$ cat config.mk
export PLATFORM = asap7
export DESIGN_NAME = distram_req_ctrl_flat
export DESIGN_NICKNAME = d
export VERILOG_FILES = /design/src/rtl/distram_req_ctrl_if.sv /design/src/rtl/distram_req_ctrl.sv /design/src/flat_wrapper.sv
export SDC_FILE = /design/constraint.sdc
export NUM_CORES = 1
export LEC_CHECK = 0
export BUFFER_PORTS_ARGS = -buffer_cell BUFx2_ASAP7_75t_R
export CAP_MARGIN = 20
export CORE_ASPECT_RATIO = 0.7
export CORE_MARGIN = 1
export CORE_UTILIZATION = 40
export CORNER = BC
export CTS_BUF_LIST = BUFx4_ASAP7_75t_R BUFx8_ASAP7_75t_R
export DETAILED_ROUTE_END_ITERATION = 10
export HOLD_SLACK_MARGIN = 15.0
export PLACE_DENSITY = 0.63
export SYNTH_ARGS = -nofsm -noshare
export SYNTH_HDL_FRONTEND = slang
export SYNTH_SLANG_ARGS = --single-unit
$ cat constraint.sdc
# times in ps, capacitances in fF
create_clock -name clk -period 246 [get_ports clk]
set_clock_uncertainty 5 [all_clocks]
set_input_delay 49.2 -clock clk [delete_from_list [all_inputs] [get_ports clk]]
set_output_delay 49.2 -clock clk [all_outputs]
set_load 1 [all_outputs]
$ cat src/rtl/distram_req_ctrl_if.sv
// distram_req_ctrl bus bundle: write, read-request, response and RAM ports.
// slave = controller side, master = requester/RAM side.
interface distram_req_ctrl_if #(
  parameter int DATA_W = 128,
  parameter int ADDR_W = 14,
  parameter int TAG_W  = 4
);
  logic                  wr_valid;
  logic                  wr_ready;
  logic [ADDR_W-1:0]     wr_addr;
  logic [DATA_W-1:0]     wr_data;
  logic [DATA_W/8-1:0]   wr_be;

  logic                  rd_req_valid;
  logic                  rd_req_ready;
  logic [ADDR_W-1:0]     rd_req_addr;
  logic [TAG_W-1:0]      rd_req_tag;

  logic                  rsp_valid;
  logic                  rsp_ready;
  logic [DATA_W-1:0]     rsp_data;
  logic [TAG_W-1:0]      rsp_tag;

  logic                  mem_ena;
  logic [DATA_W-1:0]     mem_wea;
  logic [ADDR_W-1:0]     mem_addra;
  logic [DATA_W-1:0]     mem_dina;
  logic                  mem_enb;
  logic [ADDR_W-1:0]     mem_addrb;
  logic [DATA_W-1:0]     mem_doutb;

  modport slave (
    input  wr_valid, wr_addr, wr_data, wr_be,
    input  rd_req_valid, rd_req_addr, rd_req_tag,
    input  rsp_ready, mem_doutb,
    output wr_ready, rd_req_ready,
    output rsp_valid, rsp_data, rsp_tag,
    output mem_ena, mem_wea, mem_addra, mem_dina,
    output mem_enb, mem_addrb
  );

  modport master (
    output wr_valid, wr_addr, wr_data, wr_be,
    output rd_req_valid, rd_req_addr, rd_req_tag,
    output rsp_ready, mem_doutb,
    input  wr_ready, rd_req_ready,
    input  rsp_valid, rsp_data, rsp_tag,
    input  mem_ena, mem_wea, mem_addra, mem_dina,
    input  mem_enb, mem_addrb
  );
endinterface

$ cat src/rtl/distram_req_ctrl.sv
// Request/response front-end for a 1-cycle read_first simple-dual-port RAM.
// Ports: clk, reset_n (async low), bus (slave: wr/rd_req/rsp/mem groups).
module distram_req_ctrl #(
  parameter int DATA_W    = 128,
  parameter int ADDR_W    = 14,
  parameter int TAG_W     = 4,
  parameter int RSP_DEPTH = 3
) (
  input  logic             clk,
  input  logic             reset_n,
  distram_req_ctrl_if.slave bus
);

  localparam int BE_W  = DATA_W / 8;
  localparam int CNT_W = $clog2(RSP_DEPTH + 1);
  localparam int PTR_W = $clog2(RSP_DEPTH);
  localparam logic [CNT_W-1:0] DEPTH_C = CNT_W'(RSP_DEPTH);
  localparam logic [PTR_W-1:0] LAST_P  = PTR_W'(RSP_DEPTH - 1);

  logic               run_q;
  logic               infl_q;
  logic [TAG_W-1:0]   infl_tag_q;
  logic [CNT_W-1:0]   cnt_q;
  logic [PTR_W-1:0]   wr_ptr_q;
  logic [PTR_W-1:0]   rd_ptr_q;

  logic [DATA_W-1:0]  buf_data [RSP_DEPTH];
  logic [TAG_W-1:0]   buf_tag  [RSP_DEPTH];

  logic rd_acc;
  logic push;
  logic pop;
  logic rsp_vld;

  function automatic logic [PTR_W-1:0] nxt(
    input logic [PTR_W-1:0] p
  );
    return (p == LAST_P) ? '0 : p + 1'b1;
  endfunction

  // write path
  assign bus.wr_ready  = run_q;
  assign bus.mem_ena   = bus.wr_valid & run_q;
  assign bus.mem_addra = bus.wr_addr;
  assign bus.mem_dina  = bus.wr_data;

  always_comb begin
    bus.mem_wea = '0;
    for (int b = 0; b < BE_W; b++) begin
      bus.mem_wea[8*b +: 8] = {8{bus.wr_be[b] & bus.mem_ena}};
    end
  end

  // read issue: credit covers the in-flight read plus buffered entries,
  // so the ready never depends on rsp_ready
  assign bus.rd_req_ready =
    run_q & ((CNT_W'(infl_q) + cnt_q) < DEPTH_C);
  assign rd_acc        = bus.rd_req_valid & bus.rd_req_ready;
  assign bus.mem_enb   = rd_acc;
  assign bus.mem_addrb = bus.rd_req_addr;

  // response FIFO
  assign push    = infl_q;
  assign rsp_vld = (cnt_q != '0);
  assign pop     = rsp_vld & bus.rsp_ready;

  assign bus.rsp_valid = rsp_vld;
  assign bus.rsp_data  = rsp_vld ? buf_data[rd_ptr_q] : '0;
  assign bus.rsp_tag   = rsp_vld ? buf_tag[rd_ptr_q]  : '0;

  always_ff @(posedge clk or negedge reset_n) begin
    if (!reset_n) begin
      run_q      <= 1'b0;
      infl_q     <= 1'b0;
      infl_tag_q <= '0;
      cnt_q      <= '0;
      wr_ptr_q   <= '0;
      rd_ptr_q   <= '0;
    end else begin
      run_q  <= 1'b1;
      infl_q <= rd_acc;
      if (rd_acc) infl_tag_q <= bus.rd_req_tag;
      if (push)   wr_ptr_q   <= nxt(wr_ptr_q);
      if (pop)    rd_ptr_q   <= nxt(rd_ptr_q);
      unique case (1'b1)
        (push & ~pop): cnt_q <= cnt_q + 1'b1;
        (pop & ~push): cnt_q <= cnt_q - 1'b1;
        default:       cnt_q <= cnt_q;
      endcase
    end
  end

  // storage holds no reset; entries are only visible once counted
  always_ff @(posedge clk) begin
    if (push) begin
      buf_data[wr_ptr_q] <= bus.mem_doutb;
      buf_tag[wr_ptr_q]  <= infl_tag_q;
    end
  end

  a_no_push_full: assert property (
    @(posedge clk) disable iff (!reset_n)
    push |-> (cnt_q != DEPTH_C)
  );

endmodule
$ cat src/flat_wrapper.sv
// flat-port wrapper written by rule: the top's interface ports become plain ports
module distram_req_ctrl_flat 
#(
  parameter int DATA_W    = 128,
  parameter int ADDR_W    = 14,
  parameter int TAG_W     = 4,
  parameter int RSP_DEPTH = 3
)
  (clk, reset_n, bus_wr_valid, bus_wr_addr, bus_wr_data, bus_wr_be, bus_rd_req_valid, bus_rd_req_addr, bus_rd_req_tag, bus_rsp_ready, bus_mem_doutb, bus_wr_ready, bus_rd_req_ready, bus_rsp_valid, bus_rsp_data, bus_rsp_tag, bus_mem_ena, bus_mem_wea, bus_mem_addra, bus_mem_dina, bus_mem_enb, bus_mem_addrb);
  distram_req_ctrl_if #(.DATA_W(DATA_W), .ADDR_W(ADDR_W), .TAG_W(TAG_W)) bus_i ();
  input  logic clk;
  input  logic reset_n;
  input wire logic [$bits(bus_i.wr_valid)-1:0] bus_wr_valid;
  input wire logic [$bits(bus_i.wr_addr)-1:0] bus_wr_addr;
  input wire logic [$bits(bus_i.wr_data)-1:0] bus_wr_data;
  input wire logic [$bits(bus_i.wr_be)-1:0] bus_wr_be;
  input wire logic [$bits(bus_i.rd_req_valid)-1:0] bus_rd_req_valid;
  input wire logic [$bits(bus_i.rd_req_addr)-1:0] bus_rd_req_addr;
  input wire logic [$bits(bus_i.rd_req_tag)-1:0] bus_rd_req_tag;
  input wire logic [$bits(bus_i.rsp_ready)-1:0] bus_rsp_ready;
  input wire logic [$bits(bus_i.mem_doutb)-1:0] bus_mem_doutb;
  output wire logic [$bits(bus_i.wr_ready)-1:0] bus_wr_ready;
  output wire logic [$bits(bus_i.rd_req_ready)-1:0] bus_rd_req_ready;
  output wire logic [$bits(bus_i.rsp_valid)-1:0] bus_rsp_valid;
  output wire logic [$bits(bus_i.rsp_data)-1:0] bus_rsp_data;
  output wire logic [$bits(bus_i.rsp_tag)-1:0] bus_rsp_tag;
  output wire logic [$bits(bus_i.mem_ena)-1:0] bus_mem_ena;
  output wire logic [$bits(bus_i.mem_wea)-1:0] bus_mem_wea;
  output wire logic [$bits(bus_i.mem_addra)-1:0] bus_mem_addra;
  output wire logic [$bits(bus_i.mem_dina)-1:0] bus_mem_dina;
  output wire logic [$bits(bus_i.mem_enb)-1:0] bus_mem_enb;
  output wire logic [$bits(bus_i.mem_addrb)-1:0] bus_mem_addrb;
  assign bus_i.wr_valid = bus_wr_valid;
  assign bus_i.wr_addr = bus_wr_addr;
  assign bus_i.wr_data = bus_wr_data;
  assign bus_i.wr_be = bus_wr_be;
  assign bus_i.rd_req_valid = bus_rd_req_valid;
  assign bus_i.rd_req_addr = bus_rd_req_addr;
  assign bus_i.rd_req_tag = bus_rd_req_tag;
  assign bus_i.rsp_ready = bus_rsp_ready;
  assign bus_i.mem_doutb = bus_mem_doutb;
  assign bus_wr_ready = bus_i.wr_ready;
  assign bus_rd_req_ready = bus_i.rd_req_ready;
  assign bus_rsp_valid = bus_i.rsp_valid;
  assign bus_rsp_data = bus_i.rsp_data;
  assign bus_rsp_tag = bus_i.rsp_tag;
  assign bus_mem_ena = bus_i.mem_ena;
  assign bus_mem_wea = bus_i.mem_wea;
  assign bus_mem_addra = bus_i.mem_addra;
  assign bus_mem_dina = bus_i.mem_dina;
  assign bus_mem_enb = bus_i.mem_enb;
  assign bus_mem_addrb = bus_i.mem_addrb;
  distram_req_ctrl #(.DATA_W(DATA_W), .ADDR_W(ADDR_W), .TAG_W(TAG_W), .RSP_DEPTH(RSP_DEPTH)) u_core (.clk(clk), .reset_n(reset_n), .bus(bus_i));
endmodule
==> metrics.yaml, run 1 <==
violations: "negative setup slack"
synth.avg_cell_area_um2: 0.122
fmax_ghz: 3.27
yosysSeqAreaShare_pct: 41.8
fp.coreArea_um2: 708
p_sw_mw: 4.57
cts_tree: "done"
drive_gt1_share_pct: 52.1
p_per_area_mw_per_mm2: 39300
grt_pass1_vias: 21159
nets: 3361
slowest_stage: "DFFASRHQNx1"
ys_top_cells_by_area: "DFFHQNx1 (40%), AO21x1 (12%), NOR2x1 (12%)"
die_w_um: 34.0
worstHoldPathType: "input pin to register"
power.share.combinational_pct: 46.9
synth_top_cell_by_area: "DFFHQNx1"
setup_viol: 262
grt_max_degree: 66
path_class: "register to primary output"
synth_warnings: 1
report.final.slew_viol_count: 0
worstSetupEndpointType: "primary output"
timing.critical_path.buf_inv: 3
io_pins: 730
layout_commonest_cell: "BUFx2"
post_synth_inst_count: 2346
seq_power_share_pct: 39.4
status: "complete, but fails checks"
hold-worst-slack_ps: 20.3
finalCritPeriodShare_pct: 124
utilization_pct: 52.1
rsz0062_at_grt: "true"
startpoint_type: "register"
cp_cell_sequence: "BUFx6f > BUFx12f > OA211x2 > OA21x2 > BUFx2"
clk_pin_slew_ps: 12
clock_path_buffers: 3
start_util_pct: 40.5
cts_sinks: 408
dpl.cell_count: 2620
syn_to_final_growth_pct: 28.6
htreeDepth: 2
hold_viol: 0
clk_latency_ps: 69
required_ps: 192
overflow: 0
final_cell_mix: "BUFx2 (783), DFFHQNx1 (396), AO21x1 (390)"
viasPerCell: 6.91
crit_fanout: 29
p_leak_nw: 239
ant_nets: 0
first_iter_violations: 387
synth.distinct_cells: 26
synth_top_area_share_pct: 40.2
relSlewSlack_pct: 71.8
netlist_area_um2: 287
first_pass_iters: 4
dp_hpwl_um: 5200
die_y_um: 24.4
worst_slack_ps: -60.1
critPathMaxStageDelay_ps: 51
cts_buffers: 46
gr-usage-all-layers_pct: 10.8
place.port_buffers: 417
p_int_mw: 9.92
final_cells: 3285
cts_root_buffer: "BUFx8"
min_period_ps: 306
maxCapViolCount: 0
rrSetupSlack_ps: 13
place_congestion: 0.626
ys_seq_elements: 408
num_vias: 22683
grt_pass1_wl_um: 11400
fp.dieArea_um2: 830
ir_drop_uv: 15300
swShare_pct: 31.6
antenna_cells: 0
critPathArrivalTime_ps: 252
critPathTopFamily: "buffers and inverters"
wl_per_cell_um: 2.42
placementRows: 82
wirelength_um: 7960
postPlaceCellArea_um2: 299
worst_pin_slew_ps: 90.1
drc: 0
fin_setup_tns_ps: -8227
p_clk_share_pct: 13.8
fin_area_um2: 369
metrics by stage:
| stage | total power, mW | worst slack [ps] |
|---|---|---|
| floorplan | 10.4 | 36.6 |
| global placement | 11.3 | 20.1 |
| detailed placement | 11.3 | 19.4 |
| CTS | 14.0 | -53.4 |
| global route | 15.0 | -66.7 |
| finish | 14.5 | -60.1 |
layout make-up:
class	count	area (um2)
tap	206	6.01
clock buffer	64	10.2
fill	3373	339
tie	13	0.569
timing repair buffer	1082	96.1
sequential	408	120
inverter	136	5.99
multi-input combinational	1365	129
clock inverter	11	0.787
final timing paths:
check                                               start  cells past startpoint                                to
max in group asynchronous                         reset_n                      5    u_core.wr_ptr_q[0]$_DFFE_PN0P_
min in group asynchronous                         reset_n                      5    u_core.rd_ptr_q[0]$_DFFE_PN0P_
max                        u_core.rd_ptr_q[1]$_DFFE_PN0P_                      5                 bus_rsp_data[122]
max reg2reg                       u_core.infl_q$_DFF_PN0_                      7  u_core.buf_data[0][41]$_DFFE_PP_
min reg2reg                u_core.buf_tag[1][2]$_DFFE_PP_                      1    u_core.buf_tag[1][2]$_DFFE_PP_
min                                         bus_rsp_ready                      4    u_core.rd_ptr_q[0]$_DFFE_PN0P_
power by group through the flow:
stage	sequential, mW	combinational, mW	clock (mW)
2_1_floorplan	5.69	4.70	0
3_3_place_gp	5.75	5.53	0
3_5_place_dp	5.77	5.57	0
4_1_cts	5.69	6.29	2.01
5_1_grt	5.77	7.10	2.10
6_report	5.71	6.79	1.99
cells by family (layout without fill, tap and decap cells):
| family | Yosys count | in the layout | synth area share (%) |
|---|---|---|---|
| AO/OA/AOI/OAI | 674 | 674 | 22.9 |
| XOR/XNOR | 2 | 2 | 0.112 |
| buffers and inverters | 572 | 1293 | 14.1 |
| flip-flops | 408 | 408 | 41.8 |
| other | 1 | 13 | 0.0152 |
| AND/OR/NAND/NOR | 689 | 689 | 21.1 |
cells in the mapped netlist, drive strengths merged:
cell type    n
OA211      134
OR4          1
DFFASRHQN   12
DFFHQN     396
OR2          4
XNOR2        2
OR3          4
AND2       141
NOR2       386
AOI221       4
TIEHI        1
BUF        436
AND3        19
AND4         2
INV        136
AOI21       13
OA21       132
AO21       390
OAI21        1
NAND2      132
sequential cells by signal, summed over array words and instances, names as in the netlist:
| signal | cells |
|---|---|
| u_core.buf_data | 384 |
| u_core.buf_tag | 12 |
| u_core.infl_tag_q | 4 |
| u_core.cnt_q | 2 |
| u_core.rd_ptr_q | 2 |
| u_core.wr_ptr_q | 2 |
| u_core.bus.wr_ready | 1 |
| u_core.infl_q | 1 |
what timing repair did:
action / in CTS / in global routing
endpoints found under the hold margin: 403 / 0
setup buffers: 2 / 49
setup endpoints to repair: 263 / 263
pin swaps: 15 / 42
hold buffers: 525 / 0
resized for setup: 56 / 323
cloned: 2 / 13
per-layer routing:
| layer | vias to the layer above | global-route usage (%) | wire, um |
|---|---|---|---|
| M6 | 24 | 2.33 | 166 |
| M2 | 11703 | 24.0 | 2930 |
| M3 | 1442 | 18.4 | 3280 |
| M1 | 8734 | - | - |
| M5 | 136 | 3.99 | 509 |
| M7 | - | 0.0954 | 8 |
| M4 | 644 | 5.58 | 1070 |
worst register-to-register path, stage by stage, from the launching register on:
cell	delay (ps)
DFFASRHQNx1	46
BUFx3	18
INVx3	8
AND3x4	44
BUFx3	54
NOR2x1	20
AO21x1	17
BUFx2	13
(Power assumes the default switching activity.)
==> inputs of run 2 (changes only) <==
PLACE_DENSITY = unset   (was 0.63)
PLACE_DENSITY_LB_ADDON = 0.12   (was unset)
SKIP_LAST_GASP = 1   (was unset)
==> run 2 against run 1 <==
  * The flow still finishes with violations (negative setup slack)
  * Via count grew 1.6%
  * Global-route usage grew 0.26 points
  * Worst setup slack gained 4.3 ps
  * Clock-buffer cell count grew 17
  * Sequential cell count is the same
  * Non-clock buffer count grew 25
  * Die area is the same
  * Critical path depth grew 2
  * Power grew 4.1%
==> metrics.yaml, run 2 (synthesis gave the netlist of run 1 again) <==
status: "complete, but fails checks"
violations: "negative setup slack"
final_cell_mix: "BUFx2 (843), DFFHQNx1 (396), AO21x1 (390)"
ant_nets: 0
clk_latency_ps: 67
drc: 0
ir_drop_uv: 15500
crit_top_cell: "BUFx6f"
grt_pass1_wl_um: 11600
cts_sinks: 408
layout_commonest_cell: "BUFx2"
io_pins: 730
cts_root_buffer: "BUFx8"
maxCapViolCount: 0
place_congestion: 0.565
cp_cell_sequence: "BUFx6f > BUFx6f > BUFx12f > NAND2x1 > OA211x2 > OA21x2 > BUFx2"
overflow: 0
crit_fanout: 24
critPathMaxStageDelay_ps: 48
viasPerCell: 6.94
biggestRegsByFlops: "u_core.buf_data x384, u_core.buf_tag x12, u_core.infl_tag_q x4"
p_per_area_mw_per_mm2: 40300
path_class: "register to primary output"
fp.coreArea_um2: 708
rsz0062_at_grt: "true"
power.total_mw: 15.1
report.final.slew_viol_count: 0
antenna_cells: 0
cts_buffers: 47
clock_path_buffers: 3
worstSetupEndpointType: "primary output"
critPathArrivalTime_ps: 248
critPathLaunch: "u_core.rd_ptr_q[0]$_DFFE_PN0P_"
largest_reg_flops: 384
p_leak_nw: 244
fmax_ghz: 3.31
first_iter_violations: 482
slowest_stage: "DFFASRHQNx1"
critPathTopFamily: "buffers and inverters"
wl_per_cell_um: 2.49
drive_gt1_share_pct: 52.7
startpoint_type: "register"
cts_tree: "done"
num_vias: 23056
relSlewSlack_pct: 69.6
placementRows: 82
hold_viol: 0
regMostFlops: "u_core.buf_data"
first_pass_iters: 5
grt_max_degree: 69
hold_start: "bus_mem_doutb[59]"
min_period_ps: 302
worstHoldPathType: "input pin to register"
wirelength_um: 8290
timing.critical_path.buf_inv: 4
required_ps: 192
rr_startpoint: "u_core.infl_q$_DFF_PN0_"
worst_slack_ps: -55.7
die_w_um: 34.0
place.port_buffers: 417
gr-usage-all-layers_pct: 11.0
dp_hpwl_um: 5300
grt_pass1_vias: 20736
finalCritPeriodShare_pct: 123
clk_pin_slew_ps: 13
syn_to_final_growth_pct: 30.4
worst_pin_slew_ps: 97.1
htreeDepth: 2
setup_viol: 245
rrSetupSlack_ps: 23
start_util_pct: 40.5
nets: 3389
fp.dieArea_um2: 830
die_y_um: 24.4
place_ws_ps: 20.5
fin_setup_tns_ps: -6732
==> run 2: cell types whose count changed in the layout (fill, tap and decap cells not counted), moves of 3 or more <==
cell,previous run,this run
BUFx2,783,843
BUFx6f,136,104
BUFx3,128,103
BUFx12f,21,40
BUFx8,51,65
BUFx4,14,18
BUFx4f,8,12
INVx2,8,5
INVx4,3,0
==> run 2: tightest hold or removal path, cell delays in order <==
cell	delay, ps
BUFx2	10
BUFx2	12
BUFx2	14
AO21x1	15
==> run 2: cell type report <==
class	count	area [um2]
Multi-Input combinational cell	1365	129
Tap cell	206	6.01
Sequential cell	408	120
Fill cell	3732	334
Clock inverter	5	0.306
Tie cell	13	0.569
Clock buffer	81	13.0
Timing Repair Buffer	1107	98.8
Inverter	136	6.12
Timing Repair inverter	2	0.233
==> run 2: stage by stage <==
step                std cells  instance area [um2]  hold slack, ps  utilization [%]
floorplan                2358                  287            27.3                -
global placement         2631                  301            29.7             42.5
detailed placement       2631                  301            30.1             42.5
CTS                      3263                  361            15.0             51.0
global route             3323                  374            15.2             52.9
finish                   3323                  374            19.9             52.9
==> run 2: final timing paths <==
kind / to / depth (start not counted)
setup / recovery: bus_rsp_data[72] / 7
setup reg to reg: u_core.buf_data[0][106]$_DFFE_PP_ / 7
hold / removal: u_core.buf_data[0][59]$_DFFE_PP_ / 4
min in group asynchronous: u_core.infl_tag_q[3]$_DFFE_PN0P_ / 5
max in group asynchronous: u_core.cnt_q[1]$_DFFE_PN0P_ / 5
hold reg to reg: u_core.buf_tag[1][3]$_DFFE_PP_ / 1
==> run 2: where the power goes <==
part           switching, mW  internal [mW]
combinational           2.90           4.20
clock                  0.938           1.34
sequential             0.868           4.83
==> run 2: routing by layer <==
metal,GRT usage (%),vias to the layer above,wire [um]
M1,-,8800,-
M2,26.9,12158,3410
M3,18.5,1389,3350
M4,4.92,597,976
M5,3.71,108,473
M6,1.17,4,71
M7,0,-,0
==> run 2: repair_timing <==
action                                  CTS  global route
setup buffers                            22            41
hold endpoints to repair                403             0
hold buffers                            516             0
endpoints found under the setup margin  264           248
pin swaps                                 5            73
gates cloned                              8            24
resized for setup                       130           211
==> inputs of run 3 (changes only) <==
clock period = 390 ps   (was 246 ps; I/O delays follow)
==> run 3 against run 2 <==
  * Die area is the same
  * First-iteration DRC count shrank 29%
  * The run now ends clean
  * Global-route usage shrank 1.2 points
  * Hold slack gained 0.53 ps
  * Routed wire length shrank 15%
  * Final cell count shrank 19%
  * Clock-buffer cell count shrank 5
  * Critical path type unchanged
  * Via count shrank 15%
  * Register-to-register slack gained 90 ps
  * Combinational power shrank 51%
==> metrics.yaml, run 3 (synthesis gave the netlist of run 1 again) <==
status: "finished, final reports clean"
relSlewSlack_pct: 28.9
final_cells: 2676
path_class: "register to primary output"
clk_pin_slew_ps: 12
nets: 2748
postCtsHoldBufs: 3
clk_latency_ps: 66
cts_tree: "done"
m3_length_um: 2750
startpoint_type: "register"
start_util_pct: 40.5
rsz0062_at_grt: "false"
critPathTopFamily: "flip-flops"
dpl.cell_count: 2593
first_pass_iters: 4
report.final.slew_viol_count: 0
syn_to_final_growth_pct: 7.23
fp.dieArea_um2: 830
setup_viol: 0
worstSetupEndpointType: "primary output"
power.share.combinational_pct: 41.5
wirelength_m2_um: 2980
antenna_cells: 0
critPathMaxStageDelay_ps: 51
worst_pin_slew_ps: 227
viasPerCell: 7.32
place.port_buffers: 417
grt_max_degree: 87
die_y_um: 24.4
timing.critical_path.buf_inv: 2
htreeDepth: 2
worstHoldPathType: "input pin to register"
postPlaceCellArea_um2: 295
cts.repair.resized: 0
first_iter_violations: 343
ant_nets: 0
cts_setup_buffers: 0
largest_reg_flops: 384
place_ws_ps: 86.3
swShare_pct: 31.7
biggestRegsByFlops: "u_core.buf_data x384, u_core.buf_tag x12, u_core.infl_tag_q x4"
worst_slack_ps: 3.02
clock_path_buffers: 3
cts_root_buffer: "BUFx8"
p_int_mw: 5.74
final_cell_mix: "BUFx2 (421), DFFHQNx1 (396), AO21x1 (390)"
fp.coreArea_um2: 708
required_ps: 307
fillers: 3608
layout_commonest_cell: "BUFx2"
dp_hpwl_um: 4990
power.total_mw: 8.41
finalCritPeriodShare_pct: 99.2
grt_pass1_wl_um: 10300
slowest_stage: "DFFASRHQNx1"
fin_area_um2: 308
drive_gt1_share_pct: 39.1
fin_setup_tns_ps: 0
hold_viol: 0
p_leak_nw: 186
wl_per_cell_um: 2.63
placementRows: 82
io_pins: 730
seq_power_share_pct: 42.6
ir_drop_uv: 8190
regMostFlops: "u_core.buf_data"
crit_fanout: 79
wirelength_um: 7050
fmax_ghz: 2.58
grt_pass1_vias: 17866
cts_buffers: 46
maxCapViolCount: 0
num_vias: 19601
cp_cell_sequence: "BUFx6f > NAND2x1 > OA211x2 > OA21x2 > BUFx2"
cts_sinks: 408
drc: 0
die_w_um: 34.0
min_period_ps: 387
p_per_area_mw_per_mm2: 27300
gr-usage-all-layers_pct: 9.80
overflow: 0
place_congestion: 0.564
wl_m4_um: 765
p_clk_share_pct: 15.9
p_sw_mw: 2.66
critPathArrivalTime_ps: 304
==> run 3: changes by cell type in the layout (fill, tap and decap cells not counted), sizes merged <==
cell,change
INV,-4
BUF,-643
==> run 3: layout make-up <==
type	count	area [um2]	share of cell area (%)
multi-input combinational	1365	127	41.2
sequential	408	120	39.0
timing repair buffer	469	36.3	11.8
clock buffer	76	11.9	3.87
tap	206	6.01	1.95
inverter	136	5.98	1.94
tie	13	0.569	0.185
clock inverter	3	0.175	0.0569
==> run 3: worst reg2reg max path, stage by stage (launching register included) <==
cell and delay, ps:
DFFASRHQNx1 69, OR3x2 56, BUFx6f 42, AO21x1 99
==> run 3: final timing paths <==
kind / startpoint / to / slack [ps] / cells past startpoint
max: u_core.rd_ptr_q[0]$_DFFE_PN0P_ / bus_rsp_data[11] / 3 / 5
min: bus_mem_doutb[99] / u_core.buf_data[2][99]$_DFFE_PP_ / 20 / 2
max reg2reg: u_core.infl_q$_DFF_PN0_ / u_core.buf_data[1][110]$_DFFE_PP_ / 113 / 3
min reg2reg: u_core.buf_tag[0][0]$_DFFE_PP_ / u_core.buf_tag[0][0]$_DFFE_PP_ / 30 / 1
max in group asynchronous: reset_n / u_core.rd_ptr_q[0]$_DFFE_PN0P_ / 344 / 2
min in group asynchronous: reset_n / u_core.wr_ptr_q[0]$_DFFE_PN0P_ / 23 / 2
==> run 3: metal layers <==
layer,GRT usage [%],part of all wire (%),vias to the layer above
M1,-,-,7512
M2,23.9,42,10323
M3,16.0,39,1053
M4,4.40,11,577
M5,3.79,6.6,128
M6,1.29,1.2,8
M7,0,0,-
==> run 3: through the flow <==
stage | utilization (%) | hold WS (ps)
detailed placement | 41.7 | 30.2
global placement | 41.7 | 30.0
floorplan | - | 29.0
global route | 43.5 | 15.2
finish | 43.5 | 20.5
CTS | 43.5 | 15.5
==> run 3: power by group through the flow <==
stage	Sequential [mW]	Combinational, mW	Clock, mW
6_report	3.58	3.49	1.33
5_1_grt	3.63	3.67	1.40
4_1_cts	3.59	3.51	1.35
3_5_place_dp	3.64	3.49	0
3_3_place_gp	3.63	3.48	0
2_1_floorplan	3.59	2.97	0
